[src/rtl/mux_pkg.sv]
// Shared types and helpers for the scanning N:1 mux.
// Channel wrap is computed here so every user agrees on it.
package mux_pkg;

   typedef enum logic {
      MANUAL = 1'b0,
      SCAN   = 1'b1
   } mux_state_e;

   localparam int unsigned MUX_DEFAULT_DWELL = 50_000_000;

   // Next channel with wrap; never returns a value >= n.
   function automatic int unsigned mux_next_ch(
      input int unsigned cur,
      input int unsigned n
   );
      int unsigned inc;
      inc = cur + 1;
      return (inc >= n) ? 0 : inc;
   endfunction

endpackage

[src/rtl/mux_nto1_scan_dwell_counter.sv]
// Dwell counter: counts 0..DWELL-1 while enabled.
// tick is high during the last count; clr wins over en.
module dwell_counter
   import mux_pkg::*;
#(
   parameter int unsigned DWELL = MUX_DEFAULT_DWELL
) (
   input  logic clock,
   input  logic reset,
   input  logic clr,
   input  logic en,
   output logic tick
);

   localparam int unsigned CW = (DWELL > 1) ? $clog2(DWELL) : 1;
   localparam logic [CW-1:0] LAST = CW'(DWELL - 1);

   logic [CW-1:0] cnt_q;
   logic [CW-1:0] cnt_d;

   always_comb begin
      tick  = en && (cnt_q == LAST);
      cnt_d = cnt_q;
      if (clr) begin
         cnt_d = '0;
      end else if (en) begin
         cnt_d = tick ? '0 : cnt_q + CW'(1);
      end
   end

   always_ff @(posedge clock) begin
      if (reset) begin
         cnt_q <= '0;
      end else begin
         cnt_q <= cnt_d;
      end
   end

endmodule

[src/rtl/mux_nto1_scan.sv]
// Registered N:1 mux with latched select and auto-scan.
// Optional MUX_HOLD_EN adds a hold input that freezes data_out.
module mux_nto1_scan
   import mux_pkg::*;
#(
   parameter int unsigned WIDTH  = 1,
   parameter int unsigned NUM_CH = 4,
   parameter int unsigned SEL_W  = $clog2(NUM_CH),
   parameter int unsigned DWELL  = MUX_DEFAULT_DWELL
) (
   input  logic                    clock,
   input  logic                    reset,
   input  logic [NUM_CH*WIDTH-1:0] data_in,
   input  logic [SEL_W-1:0]        sel,
   input  logic                    load,
   input  logic                    scan,
`ifdef MUX_HOLD_EN
   input  logic                    hold,
`endif
   output logic [WIDTH-1:0]        data_out,
   output logic [SEL_W-1:0]        cur_ch,
   output logic                    ch_change,
   output logic                    sel_err
);

   mux_state_e       state_q, state_d;
   logic [SEL_W-1:0] cur_ch_q, cur_ch_d;
   logic             ch_change_q, ch_change_d;
   logic             sel_err_q, sel_err_d;
   logic [WIDTH-1:0] data_out_q, data_out_d;

   logic mode_chg;
   logic sel_ok;
   logic ld_ok;
   logic cnt_en;
   logic cnt_clr;
   logic tick;

   dwell_counter #(
      .DWELL (DWELL)
   ) u_dwell (
      .clock (clock),
      .reset (reset),
      .clr   (cnt_clr),
      .en    (cnt_en),
      .tick  (tick)
   );

   always_comb begin
      state_d  = scan ? SCAN : MANUAL;
      mode_chg = (state_d != state_q);
      sel_ok   = (32'(sel) < NUM_CH);
      ld_ok    = load && sel_ok;
      // Scan advances only while staying in SCAN; a mode change resets dwell.
      cnt_en   = (state_q == SCAN) && !mode_chg;
      cnt_clr  = mode_chg || ld_ok;

      cur_ch_d = cur_ch_q;
      if (ld_ok) begin
         cur_ch_d = sel;
      end else if (tick) begin
         cur_ch_d = SEL_W'(mux_next_ch(32'(cur_ch_q), NUM_CH));
      end

      ch_change_d = (cur_ch_d != cur_ch_q);
      sel_err_d   = load && !sel_ok;

      data_out_d = '0;
      for (int k = 0; k < int'(NUM_CH); k++) begin
         if (cur_ch_q == SEL_W'(k)) begin
            data_out_d = data_in[k*WIDTH +: WIDTH];
         end
      end
`ifdef MUX_HOLD_EN
      if (hold) begin
         data_out_d = data_out_q;
      end
`endif
   end

   always_ff @(posedge clock) begin
      if (reset) begin
         state_q     <= MANUAL;
         cur_ch_q    <= '0;
         ch_change_q <= 1'b0;
         sel_err_q   <= 1'b0;
         data_out_q  <= '0;
      end else begin
         state_q     <= state_d;
         cur_ch_q    <= cur_ch_d;
         ch_change_q <= ch_change_d;
         sel_err_q   <= sel_err_d;
         data_out_q  <= data_out_d;
      end
   end

   assign data_out  = data_out_q;
   assign cur_ch    = cur_ch_q;
   assign ch_change = ch_change_q;
   assign sel_err   = sel_err_q;

endmodule

[config.mk]
export PLATFORM = asap7
export DESIGN_NAME = mux_nto1_scan
export DESIGN_NICKNAME = d
export VERILOG_FILES = /design/src/rtl/mux_pkg.sv /design/src/rtl/mux_nto1_scan_dwell_counter.sv /design/src/rtl/mux_nto1_scan.sv
export SDC_FILE = /design/constraint.sdc
export NUM_CORES = 1
export LEC_CHECK = 0
export BUFFER_PORTS_ARGS = -buffer_cell BUFx4_ASAP7_75t_R
export CAP_MARGIN = 20
export CORE_MARGIN = 1.5
export CORE_UTILIZATION = 60
export CORNER = TC
export DETAILED_ROUTE_END_ITERATION = 8
export GPL_TIMING_DRIVEN = 0
export PLACE_DENSITY_LB_ADDON = 0.15
export SETUP_SLACK_MARGIN = 20.0
export SLEW_MARGIN = 20
export SYNTH_ARGS = -nofsm -noshare
export SYNTH_HDL_FRONTEND = slang
export SYNTH_SLANG_ARGS = --single-unit
[constraint.sdc]
# times in ps, capacitances in fF
create_clock -name clock -period 590 [get_ports clock]
set_input_delay 88.5 -clock clock [delete_from_list [all_inputs] [get_ports clock]]
set_output_delay 88.5 -clock clock [all_outputs]
set_load 1 [all_outputs]
# [Yosys cells after proc, flatten, opt, wreduce, memory -nomap -nowiden]
# Index checks and enable logic that the tools add are counted.
[totals] register_bits=31 elab_cells=29
[classes] n_addsub=2 magnitude_cmp=1 n_eq_ne=6 muxes=9 n_reduce_logical=6
[ops] operator="adder 26 x 1 -> 26 bit, second input constant" n=1
[ops] operator="equality test 26 bit, second input constant" n=1
[ops] operator="two-way mux 26 bit" n=1
[ops] operator="two-way mux 2 bit" n=3
[ops] operator="two-way mux 1 bit" n=5
[ops] operator="equality test 2 bit, second input constant" n=2
[ops] operator="adder 2 x 1 -> 3 bit, second input constant" n=1
[ops] operator="greater-or-equal comparator 3 bit, second input constant" n=1
[ops] operator="equality test 2 x 1 -> 1 bit, second input constant" n=1
[ops] operator="logical AND 1 bit" n=2
[ops] operator="logical NOT 2 bit" n=1
[ops] operator="inequality test 2 bit" n=1
[ops] operator="OR reduction 2 bit" n=1
[ops] operator="logical NOT 1 bit" n=1
[ops] operator="logical OR 1 bit" n=1
[ops] operator="inequality test 1 bit" n=1

# [Depth between registers and ports, before layout]
# Gate-level depths: netlist of the first run.
[depth] depth_word=8 ltp_mapped=6 ltp_nobuf=5

# [Hierarchy]
# Synthesis of the first run repeated with hierarchy kept, for this count alone.
[hier_totals] cells_unflattened=169 hier_area_um2=23.124
[modules_own_cells] module="dwell_counter" n_inst=1 cells_per_inst=133 area_each_um2=18.619
[modules_own_cells] module="mux_nto1_scan" n_inst=1 cells_per_inst=36 area_each_um2=4.505

# [Worst setup path after synthesis of the first run]
# Ideal clock, no wire load.
[synth_timing] path_type="reg2reg" startpoint="register u_dwell.cnt_q[3]" endpoint="register u_dwell.cnt_q[15]" setup_ps=14.4 t_arrival_ps=286.9 required_ps=575.6 setup_slack_ps=288.6 stages_incl_launch_ff=7 period_less_slack_ps=301.4 cell_sequence="DFFHQNx1 -> OR4x1 -> OR4x2 -> BUFx6f -> OR4x1 -> XOR2x2 -> AND2x4"
[synth_via] elab_chain_len=3
[synth_rtl] element="start: declaration" line_no="mux_nto1_scan_dwell_counter.sv:18" rtl="logic [CW-1:0] cnt_q;"
[synth_rtl] element="start signal: assignment" line_no="mux_nto1_scan_dwell_counter.sv:35" rtl="cnt_q <= cnt_d;"
[synth_rtl] element="branches (longest 2 deep; another with adder 26 x 1 -> 26 bit)"
[synth_rtl] element="two-way mux 26 bit *" line_no="mux_nto1_scan_dwell_counter.sv:27" rtl="cnt_d = tick ? '0 : cnt_q + CW'(1);"
# Every way passes the cells marked *.
# A chain may end at the register's enable or synchronous reset.

# [Worst setup path after layout of the first run]
# Same ends and word-level chain as after synthesis.

==> results of run 1 <==
-- layer usage --
| layer | up-vias | track usage |
|---|---|---|
| M7 | - | 0 |
| M6 | 0 | 0 |
| M5 | 0 | 0.0180 |
| M4 | 14 | 0.0225 |
| M3 | 74 | 0.129 |
| M2 | 852 | 0.119 |
| M1 | 663 | - |
-- state kept, by name (all words and copies together) (netlist names) --
register	flops
ch_change	1
data_out	1
state_q	1
u_dwell.cnt_q	26
cur_ch	2
-- cell usage after synthesis, drive strengths merged --
| cell type | n |
|---|---|
| AO32 | 1 |
| AOI21 | 2 |
| INV | 13 |
| OR3 | 16 |
| OA21 | 1 |
| TIELO | 1 |
| AO31 | 1 |
| AND4 | 3 |
| NAND2 | 10 |
| XNOR2 | 5 |
| NOR3 | 2 |
| AND5 | 2 |
| AND3 | 20 |
| AND2 | 15 |
| NOR2 | 1 |
| AO21 | 3 |
| XOR2 | 8 |
| OAI21 | 7 |
| OR4 | 12 |
| BUF | 6 |
| DFFHQN | 31 |
| OA211 | 1 |
| OR5 | 5 |
| OR2 | 12 |
| NAND3 | 1 |
-- stage by stage --
stage,utilization,power (mW)
after global routing,0.728,0.113
final,0.728,0.111
after global placement,0.709,0.0742
after detailed placement,0.709,0.0744
after CTS,0.728,0.111
after floorplan,-,0.0709
-- area by class of cell --
| type | count | area (sq um) | area share |
|---|---|---|---|
| Multi-Input combinational cell | 128 | 13.4 | 0.497 |
| Timing Repair Buffer | 13 | 1.33 | 0.0494 |
| Clock buffer | 8 | 0.714 | 0.0266 |
| Buffer | 6 | 0.525 | 0.0195 |
| Tie cell | 1 | 0.0437 | 0.00163 |
| Tap cell | 44 | 1.28 | 0.0478 |
| Sequential cell | 31 | 9.04 | 0.337 |
| Inverter | 13 | 0.569 | 0.0212 |
-- kinds of logic after synthesis --
kind of cell / share of synthesized area
other: 0.00186
AO/OA/AOI/OAI: 0.0799
AND/OR/NAND/NOR: 0.398
buffers and inverters: 0.0465
XOR/XNOR: 0.0892
flip-flops: 0.384
-- power by group --
group          switching (mW)  leakage [nW]  total [mW]  internal [mW]
registers            0.000686          6.82      0.0631         0.0624
logic                 0.00336          16.6     0.00852        0.00514
clock network          0.0201         0.784      0.0390         0.0190
total                  0.0241          24.2       0.111         0.0865
-- final timing paths --
kind	to	slack, ps	cells past startpoint
setup / recovery	u_dwell.cnt_q[15]$_SDFFE_PP0P_	267	6
hold / removal	u_dwell.cnt_q[10]$_SDFFE_PP0P_	63	1
setup reg to reg	u_dwell.cnt_q[15]$_SDFFE_PP0P_	267	6
hold reg to reg	u_dwell.cnt_q[10]$_SDFFE_PP0P_	63	1
-- cell usage in the layout (no fill, tap or decap), drive strengths merged --
master  count
AND2       15
AND3       20
AND4        3
AND5        2
AO21        3
AO31        1
AO32        1
AOI21       2
BUF        27
DFFHQN     31
INV        13
NAND2      10
NAND3       1
NOR2        1
NOR3        2
OA21        1
OA211       1
OAI21       7
OR2        12
OR3        16
OR4        12
OR5         5
TIELO       1
XNOR2       5
XOR2        8
==> out/summary.txt, run 1 <==
fin crit period: 323 ps
Worst-path clk slew: 28 ps
gr usage total: 0.0596
Crit-path slowest cell: DFFHQNx1
Post-CTS Hold Buffers: 0
largest net degree at the start of global routing: 11
post-synthesis register bit count: 31
syn nets: 189
RR Startpoint: u_dwell.cnt_q[3]$_SDFFE_PP0P_
RSZ-0062 raised after global routing: false
# setup viols final: 0
Hold Vio Cnt, Final: 0
# clock sinks: 31
via count: 1603
I/O Pins: 15
Rows: 22
Area after DPL: 26.1 sq um
Synth Instances: 179
area leader, netlist: DFFHQNx1
first-pass GRT wire length: 674 microns
crit path kind: reg -> reg
M4 wire len: 33 microns
die width: 9.26 microns
worst-path fanout max: 10
post-CTS setup buffers: 0
Setup TNS: 0 ps
Iteration-0 DRC Markers: 20
Placed Cells: 236
Clock Skew: 3.95 ps
Initial Util: 0.638
DR WL M3: 208 microns
worst path cell trace: OR4x1 -> OR4x2 -> BUFx6f -> OR4x1 -> XOR2x2 -> AND2x4
worst hold slack: 62.9 ps
Num CTS Buffers: 5
Nets: 209
outcome: finished, final reports clean
Critical Path RT: 629 ps
pre-CTS setup slack: 260 ps
Max Cap Viol: 0
Fillers: 207
library cells used by synthesis: 30
Worst Hold Class: reg -> reg
CTS max path bufs: 2
port buffer count: 13
CP dominant cell by count: OR4x1
final instance area: 26.9 sq um
top post-synthesis cells by area: DFFHQNx1 38%, AND3x1 7.4%, OR3x1 5.9%
core outline area: 36.9 sq um
Via density: 6.57
Crit. Startpoint: u_dwell.cnt_q[3]$_SDFFE_PP0P_
DP HPWL: 305 microns
worst-margin pin slew: 58.3 ps
crit share post-route: 0.547
startpoint types: flip-flop
Worst Path Buf+Inv: 1
drt first pass iters: 3
CTS H-tree lvls: 2
post-CTS sizing: 0
Slew HR: 0.818
final setup margin: 267 ps
mean post-synth cell area: 0.131 sq um
Pleak: 24.2 nW
Die Y: 9.26 microns
CP endpoint kind: flip-flop
P&R area growth vs syn: 14.1%
VDD IR-drop max: 1.54 mV
DRT Wirelength: 395 microns
cell area power density: 4120 nW/um^2
Worst-Skew Late Latency: 50 ps
die area: 85.8 sq um
share of the synthesized area in the top cell type: 0.384
Final Slew Violations: 0
sequential area share after synthesis: 0.384
WL M2: 144 microns
largest stage delay on the critical path: 70 ps
Synthesis Warnings: 1
Final Non-Filler Cells: 244
Top Family by Delay on Critical Path: simple AND/OR/NAND/NOR gates
Max Clock Freq: 3100 MHz
vias in the first global route: 1538
DRC: 0
GPL Wtd Cong: 0.498
synthesized area: 23.5 sq um
clock root cell: BUFx2
global route total overflow: 0
WP data arrival: 362 ps
Wirelength per Cell: 1.62 microns
fraction of layout cells with a size suffix above 1: 0.350
highest metal used: M5
CTS tree: done
number of antenna-violating nets in the routed design: 0
HP Start: u_dwell.cnt_q[10]$_SDFFE_PP0P_
ant diodes: 0
(Power assumes the default switching activity.)
==> inputs of run 2 (changes only) <==
--- a/config.mk
+++ b/config.mk
@@ -8,7 +8,7 @@
 export BUFFER_PORTS_ARGS = -buffer_cell BUFx4_ASAP7_75t_R
 export CAP_MARGIN = 20
 export CORE_MARGIN = 1.5
-export CORE_UTILIZATION = 60
+export CORE_UTILIZATION = 59
 export CORNER = TC
 export DETAILED_ROUTE_END_ITERATION = 8
 export GPL_TIMING_DRIVEN = 0
==> constraint.sdc (replaced) <==
# times in ps, capacitances in fF
create_clock -name clock -period 303 [get_ports clock]
set_input_delay 45.45 -clock clock [delete_from_list [all_inputs] [get_ports clock]]
set_output_delay 45.45 -clock clock [all_outputs]
set_load 1 [all_outputs]
==> out/summary.txt, run 2 (synthesized netlist as in run 1, its figures left out) <==
Slew HR: 0.814 (-0.00425)
CP endpoint kind: flip-flop
global route total overflow: 0 (unchanged)
# setup viols final: 2 (+2)
largest net degree at the start of global routing: 11 (unchanged)
RSZ-0062 raised after global routing: true
Hold Vio Cnt, Final: 0 (unchanged)
failing checks: negative setup slack
Via density: 6.63 (+0.96%)
Num CTS Buffers: 5 (unchanged)
M4 wire len: 38 microns (+15%)
Critical Path RT: 342 ps (-287 ps)
clock root cell: BUFx2
number of antenna-violating nets in the routed design: 0 (unchanged)
DP HPWL: 302 microns (-0.95%)
crit share post-route: 1.01 (+0.467)
Rows: 22 (unchanged)
fraction of layout cells with a size suffix above 1: 0.401 (+0.0509)
vias in the first global route: 1639 (+6.6%)
CTS max path bufs: 2 (unchanged)
DRC: 0 (unchanged)
Worst-Skew Late Latency: 50 ps (about the same)
Setup TNS: -6.86 ps (-6.86 ps)
Util after Layout: 0.772 (+0.0439)
Worst R2R End: u_dwell.cnt_q[16]$_SDFFE_PP0P_
worst-path fanout max: 7 (-3)
Initial Util: 0.632 (-0.00550)
WP data arrival: 346 ps (-16 ps)
r2r worst-path depth: 6 (unchanged)
Wirelength per Cell: 1.65 microns (+2.1%)
Fillers: 184 (-11%)
ant diodes: 0 (unchanged)
core outline area: 37.2 sq um (+0.87%)
worst hold stages: 2 (+1)
Clock Skew: 4.43 ps (+0.482 ps)
Top reg by flops: u_dwell.cnt_q
most frequent cells in the layout: 31 x DFFHQNx1, 20 x AND3x1, 16 x OR3x1
cell area power density: 7560 nW/um^2 (+83%)
FF/Latch Area: 9.04 sq um (unchanged)
DR WL M3: 220 microns (+5.8%)
first-pass GRT wire length: 714 microns (+5.9%)
port buffer count: 13 (unchanged)
Max Clock Freq: 3250 MHz (+5.1%)
VDD IR-drop max: 2.90 mV (+88%)
die width: 9.32 microns (+0.57%)
HP Start: scan
FF-to-FF setup slack: -4 ps (-271 ps)
drt first pass iters: 2 (-1)
worst-margin pin slew: 59.6 ps (+1.36 ps)
most common cell after layout, fill and taps aside: DFFHQNx1
DRT Wirelength: 423 microns (+7.1%)
Worst Hold Class: in -> reg
RR Startpoint: u_dwell.cnt_q[5]$_SDFFE_PP0P_
Tot Pwr: 0.217 mW (+96%)
crit path kind: reg -> reg
Max Cap Viol: 0 (unchanged)
WL M2: 150 microns (+4.2%)
max FFs per register: 26 (unchanged)
Worst Hold End: state_q$_SDFF_PP0_
CTS H-tree lvls: 2 (unchanged)
die area: 86.8 sq um (+1.1%)
# clock sinks: 31 (unchanged)
Nets: 221 (+5.7%)
Final Slew Violations: 0 (unchanged)
Die Y: 9.32 microns (+0.57%)
fin crit period: 307 ps (-15.6 ps)
area of the multi-input gates: 13.8 sq um (+3.3%)
via count: 1698 (+5.9%)
P&R area growth vs syn: 22.1%
gr usage total: 0.0624 (+0.00281)
Worst-path clk slew: 28 ps (about the same)
Post-CTS Hold Buffers: 0 (unchanged)
CTS tree: done
outcome: finished, violations left
Pleak: 28.9 nW (+19%)
final setup margin: -4.22 ps (-271 ps)
startpoint types: flip-flop
I/O Pins: 15 (unchanged)
Iteration-0 DRC Markers: 31 (+55%)
GPL Wtd Cong: 0.514 (+3.2%)
## run 2: area by class of cell
type | instances | area share
timing repair buffer | 25 | 0.0929
multi-input combinational | 128 | 0.480
buffer | 6 | 0.0203
clock buffer | 8 | 0.0249
sequential | 31 | 0.315
tap | 44 | 0.0447
tie | 1 | 0.00152
inverter | 13 | 0.0208
## run 2: what timing repair did
item	in CTS	in global routing
setup buffers	8	3
setup endpoints to repair	18	20
cloned	1	0
pin swaps	11	11
resized for setup	12	6
## run 2: stage by stage
stage	area, sq um	hold WS [ps]	worst slack [ps]	std cells
final	28.7	22.4	-4.22	256
after global routing	28.7	18.6	-10.8	256
after CTS	28.2	20.7	-5.46	253
after detailed placement	26.1	64.6	-11.1	236
after global placement	26.1	62.2	-11.1	236
after floorplan	23.5	52.5	2.20	179
## run 2: worst max path at each step
stage | slack [ps] | from | to | cells past startpoint
floorplan | 2 | u_dwell.cnt_q[3]$_SDFFE_PP0P_ | u_dwell.cnt_q[15]$_SDFFE_PP0P_ | 6
global placement | -11 | u_dwell.cnt_q[3]$_SDFFE_PP0P_ | u_dwell.cnt_q[15]$_SDFFE_PP0P_ | 6
detailed placement | -11 | u_dwell.cnt_q[3]$_SDFFE_PP0P_ | u_dwell.cnt_q[15]$_SDFFE_PP0P_ | 6
CTS | -5 | u_dwell.cnt_q[4]$_SDFFE_PP0P_ | u_dwell.cnt_q[16]$_SDFFE_PP0P_ | 6
global route | -11 | u_dwell.cnt_q[4]$_SDFFE_PP0P_ | u_dwell.cnt_q[15]$_SDFFE_PP0P_ | 6
finish | -4 | u_dwell.cnt_q[5]$_SDFFE_PP0P_ | u_dwell.cnt_q[16]$_SDFFE_PP0P_ | 6
## run 2: layer usage
layer,part of all wire,GRT usage,vias to the layer above
M3,0.52,0.133,100
M5,0.033,0.0227,0
M7,0,0,-
M2,0.35,0.123,897
M1,-,-,687
M4,0.090,0.0233,14
M6,0,0,0
## run 2: critical path, stage by stage, from the launching register on
cell and delay (ps):
DFFHQNx1 63, OR4x1 45, OR4x2 61, BUFx6f 25
OR5x1 48, XOR2x2 34, AND2x2 19
## run 2: power breakdown
part           switching, mW  internal, mW  total [mW]
sequential           0.00138         0.122       0.123
clock                 0.0396        0.0369      0.0765
combinational        0.00704        0.0107      0.0177
total                 0.0480         0.169       0.217
